<file path="config.mk">
export PLATFORM = asap7
export DESIGN_NAME = tree_walker
export DESIGN_NICKNAME = d
export VERILOG_FILES = /design/src/rtl/tree_walker.sv
export SDC_FILE = /design/constraint.sdc
export NUM_CORES = 1
export LEC_CHECK = 0
export BUFFER_PORTS_ARGS = -buffer_cell BUFx2_ASAP7_75t_R
export CORE_AREA = 1.2 1.2 12.1 13.4
export CORNER = BC
export CTS_CLUSTER_DIAMETER = 5
export CTS_CLUSTER_SIZE = 10
export DETAILED_ROUTE_END_ITERATION = 6
export DIE_AREA = 0 0 13.3 14.6
export PLACE_DENSITY = 0.87
export SYNTH_ARGS = -nofsm -noshare
export SYNTH_HDL_FRONTEND = slang
export SYNTH_SLANG_ARGS = --single-unit
</file>
<file path="constraint.sdc">
# times in ps, capacitances in fF
create_clock -name clk -period 598 [get_ports clk]
set_input_delay 59.8 -clock clk [delete_from_list [all_inputs] [get_ports clk]]
set_output_delay 59.8 -clock clk [all_outputs]
set_load 2 [all_outputs]
</file>
<file path="src/rtl/tree_walker.sv">
// tree_walker: walks the message-hierarchy tree one OPEN/CLOSE command
// at a time, scanning the tree table and node ROM to resolve each child.
module tree_walker #(
    parameter int NUM_MSG_HIERARCHY   = 4,
    parameter int MAX_NODES_PER_LEVEL = 8,
    parameter int ADDR_W              = 8,
    parameter int ID_W                = 16,
    localparam int LVL_W  = (NUM_MSG_HIERARCHY > 1) ?
                            $clog2(NUM_MSG_HIERARCHY) : 1,
    localparam int SLOT_W = (MAX_NODES_PER_LEVEL > 1) ?
                            $clog2(MAX_NODES_PER_LEVEL) : 1,
    localparam int CL_W   = $clog2(NUM_MSG_HIERARCHY + 1)
) (
    input  logic              clk,
    input  logic              rst_n,
    input  logic              in_valid,
    output logic              in_ready,
    input  logic              in_close,
    input  logic [ID_W-1:0]   in_id,
    output logic              tbl_rd_en,
    output logic [LVL_W-1:0]  tbl_rd_level,
    output logic [SLOT_W-1:0] tbl_rd_slot,
    input  logic [ADDR_W-1:0] tbl_node_addr,
    input  logic [ADDR_W-1:0] tbl_parent_addr,
    output logic              rom_rd_en,
    output logic [ADDR_W-1:0] rom_rd_addr,
    input  logic [ID_W-1:0]   rom_id,
    output logic              out_valid,
    input  logic              out_ready,
    output logic [ADDR_W-1:0] out_node_addr,
    output logic [CL_W-1:0]   out_level,
    output logic [1:0]        out_err,
    output logic [CL_W-1:0]   cur_level,
    output logic [ADDR_W-1:0] cur_node
);

    localparam logic [1:0] E_OK   = 2'd0;
    localparam logic [1:0] E_MISS = 2'd1;
    localparam logic [1:0] E_OVF  = 2'd2;
    localparam logic [1:0] E_UDF  = 2'd3;

    localparam logic [CL_W-1:0]   LVL_MAX   = CL_W'(NUM_MSG_HIERARCHY);
    localparam logic [SLOT_W-1:0] SLOT_LAST = SLOT_W'(MAX_NODES_PER_LEVEL - 1);

    typedef enum logic [2:0] {
        S_IDLE,
        S_SCAN,
        S_TCHK,
        S_RCHK,
        S_RESP
    } state_t;

    state_t              r_state;
    state_t              w_next;
    logic [CL_W-1:0]     r_lvl;
    logic [ADDR_W-1:0]   r_path [NUM_MSG_HIERARCHY];
    logic [SLOT_W-1:0]   r_k;
    logic [ID_W-1:0]     r_id;
    logic [ADDR_W-1:0]   r_addr;
    logic [LVL_W-1:0]    r_tbl_lvl;
    logic [SLOT_W-1:0]   r_tbl_slot;
    logic [ADDR_W-1:0]   r_out_node;
    logic [CL_W-1:0]     r_out_lvl;
    logic [1:0]          r_out_err;

    logic [LVL_W-1:0]    w_lvl_idx;
    logic [LVL_W-1:0]    w_lvl_m1;
    logic [LVL_W-1:0]    w_lvl_m2;
    logic [ADDR_W-1:0]   w_cur_node;
    logic                w_pm;
    logic                w_hit;
    logic                w_last;
    logic                w_start;
    logic                w_adv;
    logic                w_rom_go;
    logic                w_desc;
    logic                w_rewind;
    logic                w_fail;
    logic [1:0]          w_err;

    assign w_lvl_idx  = LVL_W'(r_lvl);
    assign w_lvl_m1   = LVL_W'(r_lvl - 1'b1);
    assign w_lvl_m2   = LVL_W'(r_lvl - 2'd2);
    assign w_cur_node = (r_lvl == '0) ? '0 : r_path[w_lvl_m1];

    // A slot is a candidate only if it is occupied and hangs off the current node
    assign w_pm   = (tbl_node_addr != '0) && (tbl_parent_addr == w_cur_node);
    assign w_hit  = (rom_id == r_id);
    assign w_last = (r_k == SLOT_LAST);

    always_comb begin
        w_next   = r_state;
        w_start  = 1'b0;
        w_adv    = 1'b0;
        w_rom_go = 1'b0;
        w_desc   = 1'b0;
        w_rewind = 1'b0;
        w_fail   = 1'b0;
        w_err    = E_OK;
        unique case (r_state)
            S_IDLE: begin
                if (in_valid) begin
                    if (!in_close && (r_lvl < LVL_MAX)) begin
                        w_start = 1'b1;
                        w_next  = S_SCAN;
                    end else begin
                        w_next = S_RESP;
                        if (!in_close) begin
                            w_fail = 1'b1;
                            w_err  = E_OVF;
                        end else if (r_lvl == '0) begin
                            w_fail = 1'b1;
                            w_err  = E_UDF;
                        end else begin
                            w_rewind = 1'b1;
                        end
                    end
                end
            end
            S_SCAN: begin
                w_next = S_TCHK;
            end
            S_TCHK: begin
                if (w_pm) begin
                    w_rom_go = 1'b1;
                    w_next   = S_RCHK;
                end else if (w_last) begin
                    w_fail = 1'b1;
                    w_err  = E_MISS;
                    w_next = S_RESP;
                end else begin
                    w_adv  = 1'b1;
                    w_next = S_SCAN;
                end
            end
            S_RCHK: begin
                if (w_hit) begin
                    w_desc = 1'b1;
                    w_next = S_RESP;
                end else if (w_last) begin
                    w_fail = 1'b1;
                    w_err  = E_MISS;
                    w_next = S_RESP;
                end else begin
                    w_adv  = 1'b1;
                    w_next = S_SCAN;
                end
            end
            S_RESP: begin
                if (out_ready) begin
                    w_next = S_IDLE;
                end
            end
            default: begin
                w_next = S_IDLE;
            end
        endcase
    end

    always_ff @(posedge clk) begin
        if (!rst_n) begin
            r_state    <= S_IDLE;
            r_lvl      <= '0;
            r_k        <= '0;
            r_id       <= '0;
            r_addr     <= '0;
            r_tbl_lvl  <= '0;
            r_tbl_slot <= '0;
            r_out_node <= '0;
            r_out_lvl  <= '0;
            r_out_err  <= E_OK;
            for (int i = 0; i < NUM_MSG_HIERARCHY; i++) begin
                r_path[i] <= '0;
            end
        end else begin
            r_state <= w_next;
            if (w_start) begin
                r_id       <= in_id;
                r_k        <= '0;
                r_tbl_lvl  <= w_lvl_idx;
                r_tbl_slot <= '0;
            end
            if (w_adv) begin
                r_k        <= r_k + 1'b1;
                r_tbl_slot <= r_k + 1'b1;
            end
            if (w_rom_go) begin
                r_addr <= tbl_node_addr;
            end
            if (w_desc) begin
                r_path[w_lvl_idx] <= r_addr;
                r_lvl      <= r_lvl + 1'b1;
                r_out_node <= r_addr;
                r_out_lvl  <= r_lvl + 1'b1;
                r_out_err  <= E_OK;
            end
            if (w_rewind) begin
                r_lvl      <= r_lvl - 1'b1;
                r_out_node <= (r_lvl == CL_W'(1)) ? '0 : r_path[w_lvl_m2];
                r_out_lvl  <= r_lvl - 1'b1;
                r_out_err  <= E_OK;
            end
            if (w_fail) begin
                r_out_node <= '0;
                r_out_lvl  <= r_lvl;
                r_out_err  <= w_err;
            end
        end
    end

    // ROM address is forwarded straight from the table data in the check cycle
    assign in_ready      = rst_n && (r_state == S_IDLE);
    assign tbl_rd_en     = (r_state == S_SCAN);
    assign tbl_rd_level  = r_tbl_lvl;
    assign tbl_rd_slot   = r_tbl_slot;
    assign rom_rd_en     = w_rom_go;
    assign rom_rd_addr   = w_rom_go ? tbl_node_addr : r_addr;
    assign out_valid     = (r_state == S_RESP);
    assign out_node_addr = r_out_node;
    assign out_level     = r_out_lvl;
    assign out_err       = r_out_err;
    assign cur_level     = r_lvl;
    assign cur_node      = w_cur_node;

endmodule
</file>
==> results of run 1 <==
-- kinds of logic after synthesis --
family	after synthesis	share of synthesized area
buffers and inverters	98	0.0894
DFF	80	0.341
AOI/OAI and AO/OA	182	0.293
xor gates and xnor gates	23	0.0540
and+or+nand+nor	167	0.222
-- cells in the mapped netlist (all sizes together), types with 4 or more instances --
cell type  number
AND2           23
OAI21           4
NOR2           12
AO21           40
XNOR2          21
INV            59
NAND2          85
OR3            13
BUF            39
DFFHQN         80
OA21           30
AOI21          13
OA211          82
OR4             9
AND3           14
-- state kept, by name (all words and copies together), names as in the netlist --
register and flops:
r_addr 8, tbl_rd_level 2, r_state 3, r_path 32, tbl_rd_slot 3, out_level 3, out_err 2, r_id 16
cur_level 3, out_node_addr 8
-- worst max-delay path, stage by stage (launching register included) --
cell and delay [ps]:
DFFHQNx1 38, BUFx3 30, INVx1 57, OA211x2 54, OA211x2 24, OR4x1 26, OR4x1 34, OR4x1 81
NAND2x1 29, OA21x2 19, BUFx2 16
-- where the power goes --
part | switching (mW) | total, mW | internal, mW | leakage [nW]
logic | 0.0237 | 0.0536 | 0.0299 | 38.9
registers | 0.00450 | 0.213 | 0.208 | 13.1
clock network | 0.0797 | 0.147 | 0.0678 | 1.55
total | 0.108 | 0.414 | 0.306 | 53.6
-- cell usage in the layout (no fill, tap or decap), types with 9 or more instances in the layout --
cell | synthesis | routed
OR4x1 | 9 | 9
AOI21x1 | 13 | 13
DFFHQNx1 | 80 | 80
XNOR2x2 | 21 | 21
OR3x1 | 13 | 13
INVx1 | 58 | 58
AND2x2 | 22 | 22
BUFx2 | 31 | 95
BUFx4 | 0 | 9
OA211x2 | 82 | 82
NOR2x1 | 12 | 12
AO21x1 | 40 | 40
NAND2x1 | 85 | 85
AND3x1 | 14 | 14
OA21x2 | 30 | 30
-- layout make-up --
class                   count  area (µm²)  share of cell area
clock buffers              12        1.50              0.0196
clock inverters             4       0.612             0.00800
inverters                  59        2.60              0.0339
multi-input cells         372        38.9               0.508
flip-flops and latches     80        23.3               0.305
well taps                  88        2.57              0.0335
repair buffers             96        7.04              0.0920
-- worst max-delay path by stage --
stage,from,to,slack (ps),cells past startpoint
finish,cur_level[0],rom_rd_addr[2],68,10
global route,cur_level[0],rom_rd_addr[4],54,10
CTS,cur_level[0],rom_rd_addr[4],71,10
detailed placement,cur_level[0],rom_rd_addr[4],127,10
global placement,cur_level[0],rom_rd_addr[6],138,10
floorplan,cur_level[1],rom_rd_addr[0],278,11
-- stage by stage --
| stage | power [mW] | instances | hold WS (ps) | utilization | worst slack (ps) |
|---|---|---|---|---|---|
| floorplan | 0.260 | 550 | 42.3 | - | 278 |
| global placement | 0.273 | 695 | 43.4 | 0.577 | 138 |
| detailed placement | 0.274 | 695 | 43.7 | 0.577 | 127 |
| CTS | 0.414 | 711 | 27.5 | 0.594 | 71.3 |
| global route | 0.422 | 711 | 25.6 | 0.594 | 53.8 |
| finish | 0.414 | 711 | 27.7 | 0.594 | 68.5 |
-- metal layers --
metal	vias up	GRT usage	part of all wire
M2	2800	0.197	0.35
M4	82	0.0188	0.092
M3	384	0.186	0.50
M1	2043	-	-
M7	-	0	0
M6	0	0	0
M5	0	0.0406	0.059
==> qor.csv, run 1 <==
metric,value,unit
port bufs,93,
first-pass GRT wire length,2.31,mm
WL M2,517,µm
cts-stage hold buffer count,0,
Tcrit/Tclk final,0.885,
Nets,671,
HP Class,in2reg,
DRC viols,0,
Synth top area share,0.341,
Ys Warns,1,
crit-path max FO,29,
Mean Syn Cell Area,0.124,µm²
"Design Area, Final",76.6,µm²
VDD IR-drop max,2.29,mV
post-synth top area cell,DFFHQNx1,
Reg-to-Reg End,r_addr[2],
vias,5309,
First-pass DRT Iterations,4,
Synth Cell Area,68.4,µm²
Final Routed Wirelength,1.48,mm
H-tree depth,3,
clock root cell,BUFx4,
Critical Path AT,470,ps
clock latency on the worst-skew pair,50,ps
DR WL/cell,2.08,µm
Die Span Y,14.6,µm
LEAKAGE,53.6,nW
Setup Viol. Count Final,0,
CP startpoint kind,flop,
Cell variety after synth,36,
largest net degree at the start of global routing,72,
Synth Instances,550,
I/O Pins,94,
fraction of registers with async set/reset,0,
sequential area share after synthesis,0.341,
row cnt,44,
cts bufs inserted,9,
Worst setup EP type,output port,
worst r2r src,cur_level[0],
core area,129,µm²
R2R setup slack,181,ps
Setup TNS,0,ps
grt total ovfl,0,
clock period minus worst slack,530,ps
vias in the first global route,4716,
Iter 0 DRT Violations,168,
CTS clock-pin slew for the worst setup and hold paths,22,ps
Yosys reg bits,80,
Final GP Congestion,0.575,
Antenna Nets Post-Route,0,
M4 routed WL,136,µm
Main synth FF type,DFFHQNx1,
Placed Area,74.5,µm²
slew at the pin closest to its max-slew limit,236,ps
Max-Cap Viols,0,
Initial Utilization,0.530,
FILL cells,673,
slew margin rel.,0.264,
status,finished clean,
Final HPWL DP,1.11,mm
Final Hold Fails,0,
TritonCTS clock tree,done,
clk buf depth,2,
Routed M3 length,739,µm
Final Skew,4.20,ps
WP data required,538,ps
die area,194,µm²
Post-CTS Setup Bufs,0,
Max Fclk,1.89,GHz
RSZ-0062 raised after global routing,false,
Synth area leaders,"DFFHQNx1, OA211x2, NAND2x1, AO21x1, XNOR2x2",
hold depth,2,
post_cts resized,0,
area delta synth->final,12.0,%
Via density,7.47,
Max Transition Viols Final,0,
power density over the cells,5400,nW/µm²
diode count,0,
Total Routing Usage GR,0.0913,
share of post-route cells with drive strength above 1,0.443,
hold endpoint,r_id[13],
"Net Count, Synth",603,
depth of the most critical reg-to-reg path,9,
WS Path Type,reg2out,
clk sinks,80,
die width,13.3,µm
hold_sp,in_id[13],
Note: power is estimated with default switching activity, not from simulation.
==> run 2: changes to the inputs <==
Settings changed: GPL_TIMING_DRIVEN set to 0.
==> run 2 against run 1 <==
Against the previous run:
- worst hold slack gained 0.57 ps
- combinational power increased by 2%
- worst setup slack improved by 120 ps
- critical path type unchanged
- largest cell class unchanged
- largest power group unchanged
==> qor.csv, run 2 (same netlist as run 1, synthesis figures left out) <==
metric,value,unit
clock root cell,BUFx4,
port bufs,91,
Sw Ratio,0.237,
Final HPWL DP,1.28,mm
biggest regs,"r_path: 32 flops, r_id: 16 flops",
Max-Cap Viols,0,
post_cts resized,0,
Final Routed Wirelength,1.62,mm
Antenna Nets Post-Route,0,
Total Routing Usage GR,0.101,
Max Transition Viols Final,0,
Final Skew,3.38,ps
power density over the cells,5630,nW/µm²
slew at the pin closest to its max-slew limit,63.0,ps
Clock power frac,0.408,
Critical path buffers and inverters,5,
core area,129,µm²
VDD IR-drop max,2.42,mV
Iter 0 DRT Violations,166,
LEAKAGE,58.6,nW
vias in the first global route,5122,
DRC viols,0,
kind of cell adding the most delay to the critical path,simple AND/OR/NAND/NOR gates,
Post-CTS Setup Bufs,0,
CTS clock-pin slew for the worst setup and hold paths,20,ps
"commonest cells after routing, fill and taps aside","BUFx2, NAND2x1, OA211x2",
CP startpoint kind,flop,
clock latency on the worst-skew pair,49,ps
Largest register FFs,32,
slew margin rel.,0.803,
Finished Layout Cells,745,
WS Path Type,reg2out,
TritonCTS clock tree,done,
vias,5472,
Via density,7.34,
crit-path max FO,10,
die width,13.3,µm
Critical Path AT,354,ps
Max Fclk,2.42,GHz
Setup TNS,0,ps
RSZ-0062 raised after global routing,false,
clock period minus worst slack,414,ps
status,finished clean,
cts bufs inserted,9,
largest net degree at the start of global routing,15,
diode count,0,
die area,194,µm²
clk buf depth,2,
I/O Pins,94,
Worst setup EP type,output port,
DP Cell Count,729,
CP cell instances,BUFx6f > BUFx12f > AND3x1 > AO32x1 > OR4x1 > OR4x1 > OR4x1 > BUFx6f > BUFx12f > NAND2x1 > OA21x2 > BUFx2,
grt total ovfl,0,
internal power,0.345,mW
clk sinks,80,
WP data required,538,ps
Crit-path slowest cell,DFFHQNx1,
Die Span Y,14.6,µm
"slowest stage delay, CP",40,ps
largest register by flop count,r_path,
Nets,705,
DR WL/cell,2.17,µm
cts-stage hold buffer count,0,
first-pass GRT wire length,2.50,mm
HP Class,in2reg,
First-pass DRT Iterations,4,
combinational group share of total power,0.121,
Final GP Congestion,0.608,
Min Hold Slack,28.2,ps
row cnt,44,
"commonest non-fill, non-tap cell in the layout",BUFx2,
H-tree depth,3,
area delta synth->final,17.5,%
Tcrit/Tclk final,0.692,
part of the power in registers,0.471,
cell mode on critical path,OR4x1,
Setup Viol. Count Final,0,
P_sw,0.107,mW
share of post-route cells with drive strength above 1,0.472,
Final Hold Fails,0,
Initial Utilization,0.530,
==> run 2: changes by cell type in the layout (fill, tap and decap cells not counted) <==
| cell | previous run | this run |
|---|---|---|
| CKINVDCx6p67 | 0 | 1 |
| CKINVDCx5p33 | 1 | 0 |
| BUFx2 | 95 | 122 |
| BUFx12 | 0 | 4 |
| BUFx6f | 0 | 3 |
| BUFx3 | 3 | 2 |
| INVx3 | 1 | 0 |
| INVx6 | 1 | 0 |
| BUFx12f | 0 | 2 |
| BUFx4f | 0 | 1 |
==> run 2: area by class of cell <==
type                       count  area, µm²
inverter                      59       2.60
clock inverter                 2      0.452
timing repair buffer          91       6.63
tap                           88       2.57
buffer                        39       3.51
multi-input combinational    372       38.9
fill                         642       48.6
clock buffer                  14       2.29
sequential                    80       23.3
==> run 2: final timing paths <==
check	from	endpoint	slack, ps	cells after the start
max reg2reg	cur_level[1]	r_addr[0]	298	11
min reg2reg	r_path[2][7]	r_path[2][7]	45	2
max	cur_level[1]	rom_rd_addr[1]	184	12
min	in_id[15]	r_id[15]	28	2
==> run 2: power by group through the flow <==
stage          combinational (mW)  clock, mW  sequential [mW]
6_report                   0.0548      0.184            0.213
5_1_grt                    0.0570      0.192            0.213
4_1_cts                    0.0546      0.185            0.213
3_5_place_dp               0.0544          0            0.221
3_3_place_gp               0.0537          0            0.221
2_1_floorplan              0.0399          0            0.220
==> run 2: metal layers <==
layer	vias up	GRT usage	wire length [µm]
M1	2111	-	-
M2	2856	0.211	552
M3	410	0.204	797
M4	93	0.0261	160
M5	2	0.0507	104
M6	0	0	0
M7	-	0	0
==> run 2: stage by stage <==
step / util / power, mW / worst slack, ps / cell area [µm²]
after global routing: 0.623 / 0.461 / 178 / 80.3
after detailed placement: 0.602 / 0.275 / 247 / 77.6
final: 0.623 / 0.452 / 184 / 80.3
after global placement: 0.602 / 0.274 / 247 / 77.6
after floorplan: - / 0.260 / 278 / 68.4
after CTS: 0.623 / 0.453 / 189 / 80.3
==> run 3: changes to the inputs <==
Clock period 598 ps to 387 ps, I/O delays scaled along.
==> run 3 against run 2 <==
Against the previous run:
- clock-buffer cell count unchanged
- worst hold slack worse by 21 ps
- worst setup slack worse by 180 ps
- critical path type unchanged
- routed wire length up 1.1%
- first-iteration DRC count down 16%
- non-clock buffer count up 10
- via count up 1.2%
==> qor.csv, run 3 (same netlist as run 1, synthesis figures left out) <==
metric,value,unit
Power Total,0.698,mW
die width,13.3,µm
Iter 0 DRT Violations,140,
Setup Viol. Count Final,0,
hold_sp,in_id[15],
Crit-path slowest cell,DFFHQNx1,
Min Hold Slack,7.10,ps
biggest regs,"r_path: 32 flops, r_id: 16 flops",
VDD IR-drop max,3.73,mV
vias in the first global route,5122,
I/O Pins,94,
Largest register FFs,32,
crit-path max FO,10,
power density over the cells,8580,nW/µm²
Antenna Nets Post-Route,0,
HP Class,in2reg,
first-pass GRT wire length,2.50,mm
Total Routing Usage GR,0.101,
worst r2r src,cur_level[1],
Via density,7.34,
clk buf depth,2,
Final HPWL DP,1.28,mm
Max Fclk,2.63,GHz
grt total ovfl,0,
Nets,715,
clock latency on the worst-skew pair,49,ps
Critical path buffers and inverters,5,
RSZ-0062 raised after global routing,true,
WS Path Type,reg2out,
DR WL/cell,2.16,µm
TritonCTS clock tree,done,
CTS clock-pin slew for the worst setup and hold paths,20,ps
LEAKAGE,60.4,nW
H-tree depth,3,
CP Launch Point,cur_level[1],
"slowest stage delay, CP",45,ps
largest register by flop count,r_path,
WL M2,558,µm
Final Routed Wirelength,1.63,mm
Final Hold Fails,0,
Die Span Y,14.6,µm
port bufs,91,
Max Transition Viols Final,0,
cts bufs inserted,9,
Critical Path AT,341,ps
"commonest non-fill, non-tap cell in the layout",BUFx2,
slew at the pin closest to its max-slew limit,63.6,ps
kind of cell adding the most delay to the critical path,buffers and inverters,
Tcrit/Tclk final,0.981,
Worst setup EP type,output port,
Routed M3 length,806,µm
DRC viols,0,
largest net degree at the start of global routing,15,
First-pass DRT Iterations,4,
Max-Cap Viols,0,
share of post-route cells with drive strength above 1,0.481,
"commonest cells after routing, fill and taps aside","BUFx2, NAND2x1, OA211x2",
clock period minus worst slack,380,ps
diode count,0,
row cnt,44,
slew margin rel.,0.801,
CP startpoint kind,flop,
area delta synth->final,19.0,%
core area,129,µm²
die area,194,µm²
vias,5539,
cts-stage hold buffer count,0,
clock root cell,BUFx4,
M4 routed WL,160,µm
CP cell instances,BUFx2 > BUFx3 > NAND2x1 > OA211x2 > OA21x2 > XOR2x2 > OR4x1 > OR4x1 > BUFx6f > BUFx12f > NAND2x1 > OA21x2 > BUFx2,
status,finished clean,
WP data required,348,ps
Final Skew,3.64,ps
clk sinks,80,
Initial Utilization,0.530,
Final GP Congestion,0.608,
## run 3: cell types whose count changed in the layout (fill, tap and decap cells not counted)
| cell | before | now |
|---|---|---|
| BUFx6f | 3 | 5 |
| BUFx4f | 1 | 2 |
| AND3x2 | 0 | 1 |
| AND3x1 | 14 | 13 |
| BUFx3 | 2 | 9 |
## run 3: per-layer routing
metal,track usage,share of wire,up-vias
M1,-,-,2131
M2,0.211,0.34,2906
M3,0.204,0.49,409
M4,0.0261,0.098,93
M5,0.0507,0.065,0
M6,0,0,0
M7,0,0,-
## run 3: through the flow
step	instance area [µm²]	worst slack, ps	instances	utilization	setup TNS [ps]
global placement	77.6	57.0	729	0.602	0
detailed placement	77.6	56.9	729	0.602	0
global route	81.3	-0.726	755	0.631	-1.32
finish	81.3	7.28	755	0.631	0
floorplan	68.4	88.2	550	-	0
CTS	80.3	0.380	745	0.623	0
## run 3: cell type report
class | instances | area (µm²)
plain buffers | 39 | 3.67
clock buffers | 14 | 2.29
clock inverters | 2 | 0.452
fillers | 634 | 47.6
inverters | 59 | 2.60
multi-input cells | 372 | 38.9
flip-flops and latches | 80 | 23.3
well taps | 88 | 2.57
repair buffers | 101 | 7.49
## run 3: worst paths after layout
check	depth (start not counted)	slack (ps)	to
setup reg to reg	11	97	tbl_rd_slot[1]
hold / removal	2	7	r_id[15]
hold reg to reg	2	45	r_path[2][3]
setup / recovery	13	7	rom_rd_addr[1]
## run 3: what timing repair did
item | in CTS | in global routing
endpoints found under the setup margin | 2 | 8
gates resized for setup | 1 | 4
cloned | 0 | 1
pin swaps | 0 | 3
setup buffers | 0 | 9
## run 3: power breakdown
part / internal (mW) / switching, mW / total (mW)
combinational: 0.0467 / 0.0379 / 0.0847
clock: 0.164 / 0.120 / 0.285
sequential: 0.322 / 0.00700 / 0.329
total: 0.533 / 0.165 / 0.698
